==> src/rtl/mem_arbiter_rr.sv <==
// mem_arbiter_rr
//   N-channel round-robin arbiter in front of the single-port frame/command RAM.
//   One rts/rtr transfer is granted per cycle and registered onto the RAM port
//   at the next edge. Read data returns on a shared broadcast bus with a
//   one-hot channel tag, RD_LAT+1 cycles after issue.
//
// Configuration macro:
//   ARB_FETCH_PRIO_EN  defined   -> ch0 (data fetcher) has strict priority and
//                                   does not advance the RR pointer.
//                      undefined -> ch0 takes part in plain round-robin.
//
// Ports:
//   clk, rst_        clock (rising edge), asynchronous active-low reset
//   en_fetching      0 masks ch0 from arbitration
//   req_rts_in       per-channel ready-to-send
//   req_rtr_out      per-channel ready-to-receive (one-hot grant or 0)
//   req_op           per-channel byte-write enables, 4'b0000 = read
//   req_addr         per-channel address, ch i at [i*ADDR_W +: ADDR_W]
//   req_wrdata       per-channel write data
//   wben             RAM byte write enables
//   mem_addr         RAM address
//   mem_data_out     RAM write data
//   mem_data_in      RAM read data
//   bcast_data       broadcast read data (held until next return)
//   bcast_xfc_out    one-hot read-return strobe
module mem_arbiter_rr #(
    parameter int unsigned NUM_CH = 3,
    parameter int unsigned ADDR_W = 17,
    parameter int unsigned DATA_W = 32,
    parameter int unsigned RD_LAT = 1
) (
    input  logic                     clk,
    input  logic                     rst_,
    input  logic                     en_fetching,
    input  logic [NUM_CH-1:0]        req_rts_in,
    output logic [NUM_CH-1:0]        req_rtr_out,
    input  logic [NUM_CH*4-1:0]      req_op,
    input  logic [NUM_CH*ADDR_W-1:0] req_addr,
    input  logic [NUM_CH*DATA_W-1:0] req_wrdata,
    output logic [3:0]               wben,
    output logic [ADDR_W-1:0]        mem_addr,
    output logic [DATA_W-1:0]        mem_data_out,
    input  logic [DATA_W-1:0]        mem_data_in,
    output logic [DATA_W-1:0]        bcast_data,
    output logic [NUM_CH-1:0]        bcast_xfc_out
);

    localparam int unsigned PTR_W = (NUM_CH > 1) ? $clog2(NUM_CH) : 1;

    logic [PTR_W-1:0]  ptr;
    logic [PTR_W-1:0]  ptr_nxt;
    logic [NUM_CH-1:0] elig;
    logic [NUM_CH-1:0] gnt_vec;
    logic [PTR_W-1:0]  hi_idx;
    logic [PTR_W-1:0]  lo_idx;
    logic [PTR_W-1:0]  gnt_idx;
    logic              hi_found;
    logic              lo_found;
    logic              gnt_found;
    logic              prio_hit;
    logic [3:0]        sel_op;
    logic [ADDR_W-1:0] sel_addr;
    logic [DATA_W-1:0] sel_wdata;
    logic [NUM_CH-1:0] tag_q [0:RD_LAT];

    // Round-robin search split into two passes: the first eligible channel at
    // or above the pointer wins; otherwise the first eligible one below it.
    // This equals a wrapped search starting at ptr without a modulo.
    always_comb begin
        elig     = req_rts_in;
        elig[0]  = req_rts_in[0] & en_fetching;
        hi_found = 1'b0;
        lo_found = 1'b0;
        hi_idx   = '0;
        lo_idx   = '0;
        for (int unsigned i = 0; i < NUM_CH; i++) begin
            if (elig[i]) begin
                if (i >= 32'(ptr)) begin
                    if (!hi_found) begin
                        hi_found = 1'b1;
                        hi_idx   = PTR_W'(i);
                    end
                end else if (!lo_found) begin
                    lo_found = 1'b1;
                    lo_idx   = PTR_W'(i);
                end
            end
        end

        prio_hit = 1'b0;
`ifdef ARB_FETCH_PRIO_EN
        prio_hit = elig[0];
`endif

        gnt_found = prio_hit | hi_found | lo_found;
        if (prio_hit) begin
            gnt_idx = '0;
        end else if (hi_found) begin
            gnt_idx = hi_idx;
        end else begin
            gnt_idx = lo_idx;
        end
        gnt_vec = gnt_found ? (NUM_CH'(1) << gnt_idx) : '0;
    end

    // A priority grant to ch0 leaves the pointer where it was.
    always_comb begin
        ptr_nxt = ptr;
        if (gnt_found && !prio_hit) begin
            ptr_nxt = (gnt_idx == PTR_W'(NUM_CH - 1)) ? '0 : gnt_idx + PTR_W'(1);
        end
    end

    always_comb begin
        sel_op    = '0;
        sel_addr  = '0;
        sel_wdata = '0;
        for (int unsigned i = 0; i < NUM_CH; i++) begin
            if (gnt_idx == PTR_W'(i)) begin
                sel_op    = req_op[i*4 +: 4];
                sel_addr  = req_addr[i*ADDR_W +: ADDR_W];
                sel_wdata = req_wrdata[i*DATA_W +: DATA_W];
            end
        end
    end

    // Grant is withheld while reset is asserted so no requester sees a
    // handshake that the register stage would discard.
    assign req_rtr_out = rst_ ? gnt_vec : '0;

    always_ff @(posedge clk or negedge rst_) begin
        if (!rst_) begin
            ptr          <= '0;
            wben         <= '0;
            mem_addr     <= '0;
            mem_data_out <= '0;
        end else begin
            ptr  <= ptr_nxt;
            wben <= gnt_found ? sel_op : 4'b0000;
            if (gnt_found) begin
                mem_addr <= sel_addr;
                if (sel_op != 4'b0000) begin
                    mem_data_out <= sel_wdata;
                end
            end
        end
    end

    // tag_q[0] is aligned with the issue cycle; tag_q[RD_LAT] with the cycle in
    // which mem_data_in holds that read's data, which is then captured.
    always_ff @(posedge clk or negedge rst_) begin
        if (!rst_) begin
            for (int unsigned k = 0; k <= RD_LAT; k++) begin
                tag_q[k] <= '0;
            end
            bcast_xfc_out <= '0;
            bcast_data    <= '0;
        end else begin
            tag_q[0] <= (gnt_found && sel_op == 4'b0000) ? gnt_vec : '0;
            for (int unsigned k = 1; k <= RD_LAT; k++) begin
                tag_q[k] <= tag_q[k-1];
            end
            bcast_xfc_out <= tag_q[RD_LAT];
            if (|tag_q[RD_LAT]) begin
                bcast_data <= mem_data_in;
            end
        end
    end

endmodule
==> config.mk <==
export PLATFORM = ihp-sg13g2
export DESIGN_NAME = mem_arbiter_rr
export DESIGN_NICKNAME = d
export VERILOG_FILES = /design/src/rtl/mem_arbiter_rr.sv
export SDC_FILE = /design/constraint.sdc
export NUM_CORES = 1
export LEC_CHECK = 0
export ABC_AREA = 1
export BUFFER_PORTS_ARGS = -buffer_cell sg13g2_buf_4
export CORE_UTILIZATION = 46
export DETAILED_ROUTE_END_ITERATION = 7
export PLACE_DENSITY = 0.82
export SYNTH_ARGS = -nofsm -noshare
export SYNTH_HDL_FRONTEND = slang
export SYNTH_SLANG_ARGS = --single-unit
==> constraint.sdc <==
create_clock -name clk -period 1.7 [get_ports clk]
set_input_delay 0.085 -clock clk [delete_from_list [all_inputs] [get_ports clk]]
set_output_delay 0.085 -clock clk [all_outputs]
set_load 0.1 [all_outputs]
Yosys cells after proc, flatten, opt, wreduce, memory -nomap -nowiden
Index checks and enable logic that the tools add are counted.
- flip-flop bits (word level): 96
- input port bits: 197
- output and inout bits: 91
- word-level logic and storage cells: 62
- add/sub/neg operators: 1
- magnitude comparators: 3
- eq/ne operators: 2
- shift-type cells: 1
- mux-type cells: 39
- bitwise operators: 2
- reduce and logical (&&, ||, !) cells: 6
- operators by type and width (cell ; count):
    32-bit two-way mux ; 3
    17-bit two-way mux ; 3
    1-bit two-way mux ; 18
    2-bit two-way mux ; 8
    4-bit two-way mux ; 4
    3-bit two-way mux ; 3
    1-bit by 2-bit >= comparator with 1-bit output (first input constant) ; 2
    4-bit logical NOT ; 1
    4-bit nonzero test ; 1
    3-bit OR reduction ; 1
    1-bit by 2-bit left shift with 3-bit output (first input constant) ; 1
    2-bit by 1-bit adder with 2-bit output (second input constant) ; 1
    2-bit by 1-bit == test with 1-bit output (second input constant) ; 1
    2-bit == test (second input constant) ; 1
    2-bit >= comparator (first input constant) ; 1
    2-bit logical NOT ; 1
    2-bit AND reduction ; 1
    1-bit bitwise AND ; 1
    1-bit logical AND ; 1
    1-bit bitwise OR ; 1

Longest topological paths before layout
Gate-level depths: netlist of the first run.
- word-level depth: 17
- gate-level depth with buffers: 15

Least setup slack after synthesis of the first run
OpenSTA, ideal clock, no wires.
- path type: register -> output
- from: register ptr[1]
- to: output req_rtr_out[0]
- data arrival time: 1.513 ns
- setup slack: 0.102 ns
- stages on the path, launching flop included: 10
- cell sequence: dfrbpq_1 -> nor2_1 -> nand2_2 -> nand2_1 -> nand2_2 -> nor2_2 -> buf_2 -> buf_2 -> nand2_1 -> nor2_1
- cells in the longest elaborated chain, start to end: 13
- elaborated cells between the ends (all ways): 32
- classes of those cells: order compare (3); shift (1); mux (27); bitwise (1)
- RTL lines (item ; line ; text):
    start: declaration ; 50 ; logic [PTR_W-1:0] ptr;
    start signal: assignment ; 138 ; ptr <= ptr_nxt;
    1-bit by 2-bit >= comparator with 1-bit output ; 78 ; if (i >= 32'(ptr)) begin
    1-bit two-way mux ; 78 ;
    1-bit two-way mux ; 77 ; if (elig[i]) begin
    1-bit two-way mux (on tied branches) ; 83, 79 ;
    1-bit two-way mux ; 78 ;
    1-bit two-way mux ; 77 ;
    2-bit two-way mux (on tied branches) ; 83, 79 ;
    2-bit two-way mux ; 78 ;
    2-bit two-way mux ; 77 ;
    2-bit two-way mux ; 98 ; end else if (hi_found) begin
    1-bit by 2-bit left shift with 3-bit output ; 103 ; gnt_vec = gnt_found ? (NUM_CH'(1) << gnt_idx) : '0;
    3-bit two-way mux * ; 103 ;
    3-bit two-way mux * ; 129 ; assign req_rtr_out = rst_ ? gnt_vec : '0;
    end: declaration ; 36 ; output logic [NUM_CH-1:0] req_rtr_out,
Mark *: on every way between the ends. The rest lies on a longest branch, timed or not.

Final worst setup path of the first run
- from: register ptr[1]
- to: register mem_data_out[7]
- cells in the longest elaborated chain, start to end: 16
- elaborated cells between the ends (all ways): 40
- classes of those cells: order compare (3); eq/ne (2); mux (31); bitwise (1); reduce/logical (3)
- RTL lines (item ; line ; text):
    1-bit by 2-bit >= comparator with 1-bit output ; 78 ;
    1-bit two-way mux ; 78 ;
    1-bit two-way mux ; 77 ;
    1-bit two-way mux (on tied branches) ; 83, 79 ;
    1-bit two-way mux ; 78 ;
    1-bit two-way mux ; 77 ;
    2-bit two-way mux (on tied branches) ; 83, 79 ;
    2-bit two-way mux ; 78 ;
    2-bit two-way mux ; 77 ;
    2-bit two-way mux ; 98 ;
    2-bit logical NOT ; 119 ; if (gnt_idx == PTR_W'(i)) begin
    4-bit two-way mux (3 in series) ; 119 ;
    4-bit nonzero test ; 142 ; if (sel_op != 4'b0000) begin
    2-bit AND reduction (no line) ; - ;
    end signal: assignment ; 143 ; mem_data_out <= sel_wdata;
    end: declaration ; 42 ; output logic [DATA_W-1:0] mem_data_out,
Several ways; a longest one is shown, not always the timed one.
A chain may end at the register's enable or synchronous reset.

==> results.md, run 1 <==
- Status: finished, violations left
- Violated checks: fanout limit
- Syn Area/Cell: 17.0 um2
- Fin. Hold Viols: 0
- Core footprint: 0.0179 mm2
- Maxcap violations: 0
- Pins over their slew limit: 0
- Global Route Metal4 Usage: 0.00781
- Initial core utilization: 0.474
- Most frequent cell after synthesis: nand2_1
- Share of cells above drive strength 1: 0.373
- Full die area: 0.0292 mm2
- Slowest CP cell: dfrbpq_1
- Vias: 5097
- Fin crit share: 0.943
- Number of nets in the layout: 1096
- Crit end category: flop
- Pin count of the biggest net entering global routing: 17
- Synth unique cells: 21
- Synth Warn #: 1
- Gate Count Post-Synth: 500
- Rel. slew slack: 0.900
- GP Congestion: 0.611
- Synth top area share: 0.555
- Critical path, cell by cell: inv_2, nand2_1, nor2_2, nor2_1, nor2_2, nor2b_1, nor2_1, nand2_1, nor2_2, nand2_2, buf_2, buf_2, nand3_1, nand2_1
- Dpl cells: 822
- Peak VDD IR: 11.7 mV
- Htree depth: 4
- TritonCTS clock tree: done
- # DRC: 0
- Setup crit start kind: flop
- HP Class: in2reg
- Worst-path clk slew: 0.04 ns
- Crit Path Max Fanout: 8
- Worst Tran Pin Value: 0.250 ns
- Post-route ant nets: 0
- Delay of the slowest cell on the worst path: 0.22 ns
- Total grt overflow: 0
- Simple-gate portion of the synthesized area: 0.162
- Routed WL per cell: 31.1 um
- Combinational family with the most area after synthesis: simple AND/OR/NAND/NOR gates
- Final Util: 0.791
- Routed wire length: 27.9 mm
- Hold_ws: 0.0162 ns
- Commonest cells in the synthesized netlist: nand2_1 (99), dfrbpq_1 (96), a22oi_1 (49), inv_1 (46)
- Leakage: 389 nW
- WP data required: 1.92 ns
- Worst Path Buf+Inv: 3
- Max clock buf depth: 2
- Vias per cell: 5.68
- Filler cells: 682
- Setup-failing EPs final: 0
- Worst Path Arrival: 1.82 ns
- TritonRoute pass-1 iters: 4
- Max Fclk: 624 MHz
- Port bufs: 287
- Row cnt: 35
- Flops & latches, synth: 96
- Area grow syn2layout: 67.0%
- # IOs: 288
- 1st-iter DRT viols: 252
- Total track usage: 0.126
- CTS root buffer: buf_4
- Crit-path leading delay family: simple AND/OR/NAND/NOR gates
- R2R setup slack: 0.1 ns
- Die width: 171 um
- Top post-synthesis cells by area: dfrbpq_1 (55%), nand2_1 (8.5%), mux2_1 (6.8%), a22oi_1 (6.3%), nand3_1 (3.6%)
- GR Layer Usage Metal3: 0.192
- Post-synthesis net count: 697
- Die Ht: 171 um
- PD cells: 766 mW/mm2
- Ant diodes: 0
- Final cell count without fillers: 897
- Number of global-route vias before repair: 5362
- Path type of the worst setup path: reg2reg
- CTS Buf Count: 17
- Initial antenna violation count: 0
- Post-synthesis cell area: 0.00848 mm2
- Yosys top cell by area: dfrbpq_1
- Setup TNS: 0 ns
- Clock Latency Late Sink: 0.33 ns
- Fin Clk Skew: 0.00516 ns
- Max-fanout violation count: 1
- Mux contribution to synthesized area: 0.0685
- Tap cells: 0
- Post-DP HPWL: 21.7 mm
- Register area share after synthesis: 0.555
- Min Clock Period, post-route: 1.60 ns
- Metal2 Use GR: 0.321
- CTS sink cnt: 96
- Post-synthesis xor/xnor area fraction: 0
- First-pass GRT wire length: 40.7 mm
- Compound-Gate Fraction of Synth Area: 0.145
- Top Usage Layer GRT: Metal2
- Main synth FF type: dfrbpq_1
[worst register-to-register path, stage by stage, from the launching register on]
cell and delay (ns):
dfrbpq_1 0.22, inv_2 0.05, nand2_1 0.07, nor2_2 0.08, nor2_1 0.05, nor2_2 0.15, nor2b_1 0.12, nor2_1 0.13
nand2_1 0.09, nor2_2 0.07, nand2_2 0.07, buf_2 0.14, buf_2 0.13, nand3_1 0.06, nand2_1 0.06
[power breakdown]
part | switching [mW] | total [mW] | internal [mW]
registers | 0.310 | 4.40 | 4.09
clock network | 0.543 | 1.25 | 0.709
logic | 3.61 | 5.19 | 1.59
total | 4.46 | 10.8 | 6.39
[cell usage in the layout, fill, tap and decap left out, types with 7 or more instances in the layout]
master / synthesis / routed
nor2_1: 18 / 17
nor2_2: 6 / 7
a22oi_1: 49 / 49
o21ai_1: 34 / 34
buf_2: 9 / 13
inv_1: 46 / 46
a21oi_1: 18 / 17
nand3_1: 34 / 34
buf_1: 20 / 58
buf_8: 4 / 16
mux2_1: 32 / 32
a21o_1: 11 / 11
dfrbpq_1: 96 / 96
buf_4: 0 / 289
dlygate4sd3_1: 0 / 54
nand2_1: 99 / 99
[repair_timing]
| item | 4_1_cts | 5_1_grt |
|---|---|---|
| setup buffers | 0 | 4 |
| gates resized for setup | 0 | 14 |
| setup endpoints to repair | 0 | 37 |
| hold buffers | 52 | 2 |
| hold endpoints to repair | 44 | 2 |
[registers in the layout, summed over array words and instances (netlist names)]
signal	count
wben	4
bcast_xfc_out	3
mem_data_out	32
tag_q	6
bcast_data	32
ptr	2
mem_addr	17
[layout make-up]
| class | count | area [um2] | share of cell area |
|---|---|---|---|
| repair buffers | 413 | 5600 | 0.395 |
| flip-flops and latches | 96 | 4700 | 0.332 |
| multi-input cells | 322 | 3200 | 0.226 |
| clock buffers | 17 | 392 | 0.0277 |
| inverters | 49 | 272 | 0.0192 |
[path summary, 6_finish.rpt]
path | start | endpoint | depth (start not counted)
worst min-delay path | req_addr[28] | mem_addr[11] | 3
max in group asynchronous | rst_ | mem_data_out[2] | 5
worst max-delay path | ptr[1] | mem_data_out[7] | 14
worst min register to register | tag_q[3] | tag_q[0] | 0
worst max register to register | ptr[1] | mem_data_out[7] | 14
min in group asynchronous | rst_ | bcast_data[21] | 2
[cell families after synthesis]
| family | count (synthesis) |
|---|---|
| and+or+nand+nor | 172 |
| DFF | 96 |
| muxes | 32 |
| AOI/OAI and AO/OA | 118 |
| buffers and inverters | 82 |
[metal layers]
layer	vias up	wire length [um]
Metal2	2352	14800
Metal4	0	1120
Metal1	2578	-
Metal3	167	12000
Metal5	-	0
[metrics by stage]
| step | total power, mW | cell area, um2 | worst slack (ns) |
|---|---|---|---|
| 2_1_floorplan | 7.84 | 8480 | 0.102 |
| 3_3_place_gp | 9.36 | 12800 | 0.230 |
| 3_5_place_dp | 9.44 | 12800 | 0.0886 |
| 4_1_cts | 10.8 | 14100 | 0.0131 |
| 5_1_grt | 11.2 | 14200 | -0.0623 |
| 6_report | 10.8 | 14200 | 0.0972 |
Note: power is estimated with default switching activity, not from simulation.
==> run 2, diff against run 1 <==
--- a/config.mk
+++ b/config.mk
@@ -10,6 +10,9 @@
 export CORE_UTILIZATION = 46
 export DETAILED_ROUTE_END_ITERATION = 7
 export PLACE_DENSITY = 0.82
+export REMOVE_ABC_BUFFERS = 1
+export SETUP_SLACK_MARGIN = 0.02
 export SYNTH_ARGS = -nofsm -noshare
 export SYNTH_HDL_FRONTEND = slang
 export SYNTH_SLANG_ARGS = --single-unit
+export TNS_END_PERCENT = 50
==> results.md, run 2 (same netlist as run 1, synthesis figures left out) <==
- Vias: 5042
- HP Class: in2reg
- CTS root buffer: buf_4
- Area grow syn2layout: 67.8%
- First-pass GRT wire length: 40.4 mm
- Clock Latency Late Sink: 0.33 ns
- Crit Path Max Fanout: 6
- Full die area: 0.0292 mm2
- R2R setup slack: 0.19 ns
- Setup crit start kind: flop
- Worst Path Arrival: 1.42 ns
- Rel. slew slack: 0.901
- Path type of the worst setup path: reg2out
- Global Route Metal4 Usage: 0.00438
- GR Layer Usage Metal3: 0.194
- TritonRoute pass-1 iters: 4
- Metal2 Use GR: 0.320
- Violated checks: fanout limit
- Row cnt: 35
- CTS sink cnt: 96
- Crit end category: output port
- Most frequent cells in the layout: buf_4 (288), nand2_1 (99), dfrbpq_1 (96)
- Cell area after layout: 0.0142 mm2
- Hold path start: req_addr[6]
- Post-route ant nets: 0
- Min Clock Period, post-route: 1.51 ns
- Peak VDD IR: 7.25 mV
- Max Fclk: 663 MHz
- # DRC: 0
- GP Congestion: 0.623
- Total grt overflow: 0
- PD cells: 763 mW/mm2
- Setup-failing EPs final: 0
- Vias per cell: 5.60
- # IOs: 288
- Htree depth: 4
- Crit path launch: ptr[1]
- Die Ht: 171 um
- RSZ-0062 raised after global routing: true
- Fin crit share: 0.888
- CTS Buf Count: 17
- Core footprint: 0.0179 mm2
- Hold Path Cell Cnt: 4
- Tap cells: 0
- 1st-iter DRT viols: 317
- Routed wire length: 28.2 mm
- Maxcap violations: 0
- Delay of the slowest cell on the worst path: 0.24 ns
- Pin count of the biggest net entering global routing: 17
- Pins over their slew limit: 0
- Post-DP Area: 0.0128 mm2
- Post-route worst setup slack: 0.191 ns
- Post-DP HPWL: 21.4 mm
- Worst-path clk slew: 0.04 ns
- Initial core utilization: 0.474
- TritonCTS clock tree: done
- Number of nets in the layout: 1100
- Final Util: 0.795
- Status: finished, violations left
- Slowest CP cell: dfrbpq_1
- Dpl cells: 820
- WP data required: 1.62 ns
- Max-fanout violation count: 1
- Fin. Hold Viols: 0
- Final cell count without fillers: 901
- Filler cells: 666
- Hold EP: mem_addr[6]
- Number of global-route vias before repair: 5331
- Initial antenna violation count: 0
- Total track usage: 0.126
- Biggest regs: bcast_data (32), mem_data_out (32), mem_addr (17)
- FF-to-FF Start: ptr[1]
- Port bufs: 287
- Max clock buf depth: 2
- Setup TNS: 0 ns
- Ant diodes: 0
- R2R depth: 10
- Share of cells above drive strength 1: 0.370
- Critical path, cell by cell: nand2_1, a21oi_1, nor2_2, nor2_2, nand2_1, nor2_1, buf_4
- Worst slack, placed: 0.117 ns
- Die width: 171 um
- Routed WL per cell: 31.3 um
- Worst R2R End: mem_data_out[2]
- Top Usage Layer GRT: Metal2
- Worst Tran Pin Value: 0.249 ns
- Leakage: 388 nW
- Fin Clk Skew: 0.00710 ns
- Most common cell after layout, fill and taps aside: buf_4
==> run 2: cell count changes in the layout (fill, tap and decap cells not counted) <==
cell           before  now
nor2_2              7    6
nor2_1             17   18
a21oi_2             1    0
a21oi_1            17   18
buf_4             289  288
dlygate4sd3_1      54   60
buf_1              58   56
buf_2              13   14
==> run 2: per-layer routing <==
metal / wire [um] / up-vias / share of wire
Metal1: - / 2582 / -
Metal4: 1050 / 0 / 0.037
Metal2: 14900 / 2300 / 0.53
Metal3: 12300 / 160 / 0.44
Metal5: 0 / - / 0
==> run 2: how the worst max path moves through the flow <==
stage	endpoint	slack, ns
detailed placement	mem_data_out[25]	0.12
finish	req_rtr_out[0]	0.19
global route	mem_data_out[1]	0.01
global placement	mem_data_out[17]	0.25
floorplan	mem_data_out[0]	-0.58
CTS	mem_data_out[25]	0.1
==> run 2: final cells by class <==
class,instances,area [um2],area share
Clock buffer,17,392,0.0275
Inverter,49,272,0.0191
Multi-Input combinational cell,322,3190,0.224
Sequential cell,96,4700,0.330
Timing Repair Buffer,417,5680,0.399
==> run 2: power breakdown <==
group / total (mW) / switching (mW) / internal (mW)
Sequential: 4.40 / 0.312 / 4.09
Clock: 1.26 / 0.549 / 0.709
Combinational: 5.20 / 3.62 / 1.58
Total: 10.9 / 4.48 / 6.38
==> run 2: worst max-delay path, delay by kind of cell (launching register included) <==
kind / cells / cell delay (ns)
AO/OA/AOI/OAI: 1 / 0.14
buffers and inverters: 1 / 0.19
flip-flops: 1 / 0.24
AND/OR/NAND/NOR: 5 / 0.54
==> run 2: through the flow <==
stage / total power [mW] / hold WS (ns)
after detailed placement: 9.44 / 0.190
final: 10.9 / 0.0176
after CTS: 10.8 / 0.00252
after floorplan: 7.77 / 0.182
after global placement: 9.35 / 0.186
after global routing: 11.2 / 0.000550
==> run 2: timing repair <==
action                                  CTS  global route
hold buffers                             49            11
gates resized for setup                   0             9
setup buffers                             0             4
hold endpoints to repair                 45            10
endpoints found under the setup margin    0            24
==> run 3, diff against run 2 <==
==> constraint.sdc (replaced) <==
create_clock -name clk -period 1.6 [get_ports clk]
set_input_delay 0.08 -clock clk [delete_from_list [all_inputs] [get_ports clk]]
set_output_delay 0.08 -clock clk [all_outputs]
set_load 0.1 [all_outputs]
==> results.md, run 3 (same netlist as run 1, synthesis figures left out) <==
- Post-DP HPWL: 21.5 mm
- Violated checks: fanout limit
- Min Clock Period, post-route: 1.53 ns
- Htree depth: 4
- Status: finished, violations left
- Core footprint: 0.0179 mm2
- Tap cells: 0
- Max clock buf depth: 2
- Vias per cell: 5.75
- Worst-path clk slew: 0.04 ns
- GP Congestion: 0.619
- PD cells: 808 mW/mm2
- Post-route worst setup slack: 0.0653 ns
- Routed WL per cell: 31.4 um
- Fin Clk Skew: 0.00500 ns
- Number of nets in the layout: 1118
- Full die area: 0.0292 mm2
- Most frequent cells in the layout: buf_4 (288), nand2_1 (98), dfrbpq_1 (94)
- Die width: 171 um
- TritonCTS clock tree: done
- Peak VDD IR: 17.5 mV
- Biggest regs: bcast_data (32), mem_data_out (32), mem_addr (17)
- Most common cell after layout, fill and taps aside: buf_4
- Routed length on Metal2: 14.8 mm
- Port bufs: 287
- Crit Path Max Fanout: 8
- RSZ-0062 raised after global routing: true
- Pin count of the biggest net entering global routing: 17
- CTS root buffer: buf_4
- Crit end category: flop
- Pins over their slew limit: 0
- HP Class: in2reg
- Post-route ant nets: 0
- Setup crit start kind: flop
- Die Ht: 171 um
- DR WL Metal3: 12.9 mm
- Total grt overflow: 0
- Worst Tran Pin Value: 0.241 ns
- Routed wire length: 28.9 mm
- First-pass GRT wire length: 41.4 mm
- Fin crit share: 0.959
- Area grow syn2layout: 70.2%
- Dpl cells: 837
- Tot Pwr: 11.7 mW
- Row cnt: 35
- DR WL Metal4: 1.19 mm
- Fin. Hold Viols: 0
- Rel. slew slack: 0.904
- Initial core utilization: 0.474
- Number of global-route vias before repair: 5407
- # DRC: 0
- 1st-iter DRT viols: 376
- TritonRoute pass-1 iters: 5
- Total track usage: 0.130
- Max-fanout violation count: 1
- Max Fclk: 652 MHz
- Ant diodes: 0
- CTS Buf Count: 17
- WP data required: 1.82 ns
- # IOs: 288
- Worst Path Arrival: 1.75 ns
- Setup-failing EPs final: 0
- Share of cells above drive strength 1: 0.374
- Leakage: 375 nW
- Final Util: 0.806
- CTS sink cnt: 96
- Maxcap violations: 0
- Vias: 5287
- Worst slack, placed: 0.0103 ns
- Path type of the worst setup path: reg2reg
- Clock Latency Late Sink: 0.33 ns
- Initial antenna violation count: 0
- Final cell count without fillers: 919
## run 3: worst paths after layout
check                                   start          endpoint  slack, ns  depth (start not counted)
worst max-delay path                   ptr[1]  mem_data_out[26]       0.07                         16
worst min-delay path            req_wrdata[1]   mem_data_out[1]       0.01                          5
worst max register to register         ptr[1]  mem_data_out[26]       0.07                         16
worst min register to register       tag_q[5]          tag_q[2]       0.19                          0
max in group asynchronous                rst_     bcast_data[0]       1.07                          4
min in group asynchronous                rst_   mem_data_out[0]       0.13                          2
## run 3: final cells by class
| cell class | instances | area, um2 |
|---|---|---|
| clock buffers | 17 | 392 |
| fillers | 673 | 3470 |
| inverters | 49 | 272 |
| multi-input cells | 322 | 3210 |
| flip-flops and latches | 96 | 4710 |
| repair buffers | 435 | 5850 |
## run 3: metal layers
layer / vias to the layer above / share of wire / GRT usage
Metal2: 2471 / 0.51 / 0.318
Metal3: 201 / 0.45 / 0.205
Metal5: - / 0 / 0
Metal1: 2615 / - / -
Metal4: 0 / 0.041 / 0.00875
## run 3: worst max-delay path: stages, from the launching register on
cell	delay (ns)
dfrbpq_2	0.21
inv_2	0.05
nand2_1	0.07
nor2_2	0.07
nor2_1	0.05
nor2_2	0.12
buf_2	0.12
nor2b_1	0.03
nor2_1	0.08
nand2_1	0.09
nor2_2	0.07
nand2_2	0.06
buf_2	0.10
buf_4	0.10
buf_1	0.10
nand3_1	0.05
nand2_1	0.05
## run 3: timing repair
action,4_1_cts,5_1_grt
resized for setup,3,21
setup endpoints to repair,4,37
setup buffers,0,7
hold buffers,55,3
endpoints found under the hold margin,47,3
pin swaps,0,4
## run 3: stage by stage
stage | hold WS (ns) | instance area [um2] | TNS [ns]
2_1_floorplan | 0.177 | 8160 | -24.25
3_3_place_gp | 0.185 | 12900 | 0
3_5_place_dp | 0.184 | 12900 | 0
4_1_cts | 0.000427 | 14200 | 0
5_1_grt | 0.00218 | 14400 | -0.624
6_report | 0.0148 | 14400 | 0
## run 3: power breakdown
part	internal [mW]	switching, mW	total [mW]
Combinational	1.73	3.89	5.62
Clock	0.754	0.600	1.35
Sequential	4.35	0.337	4.68
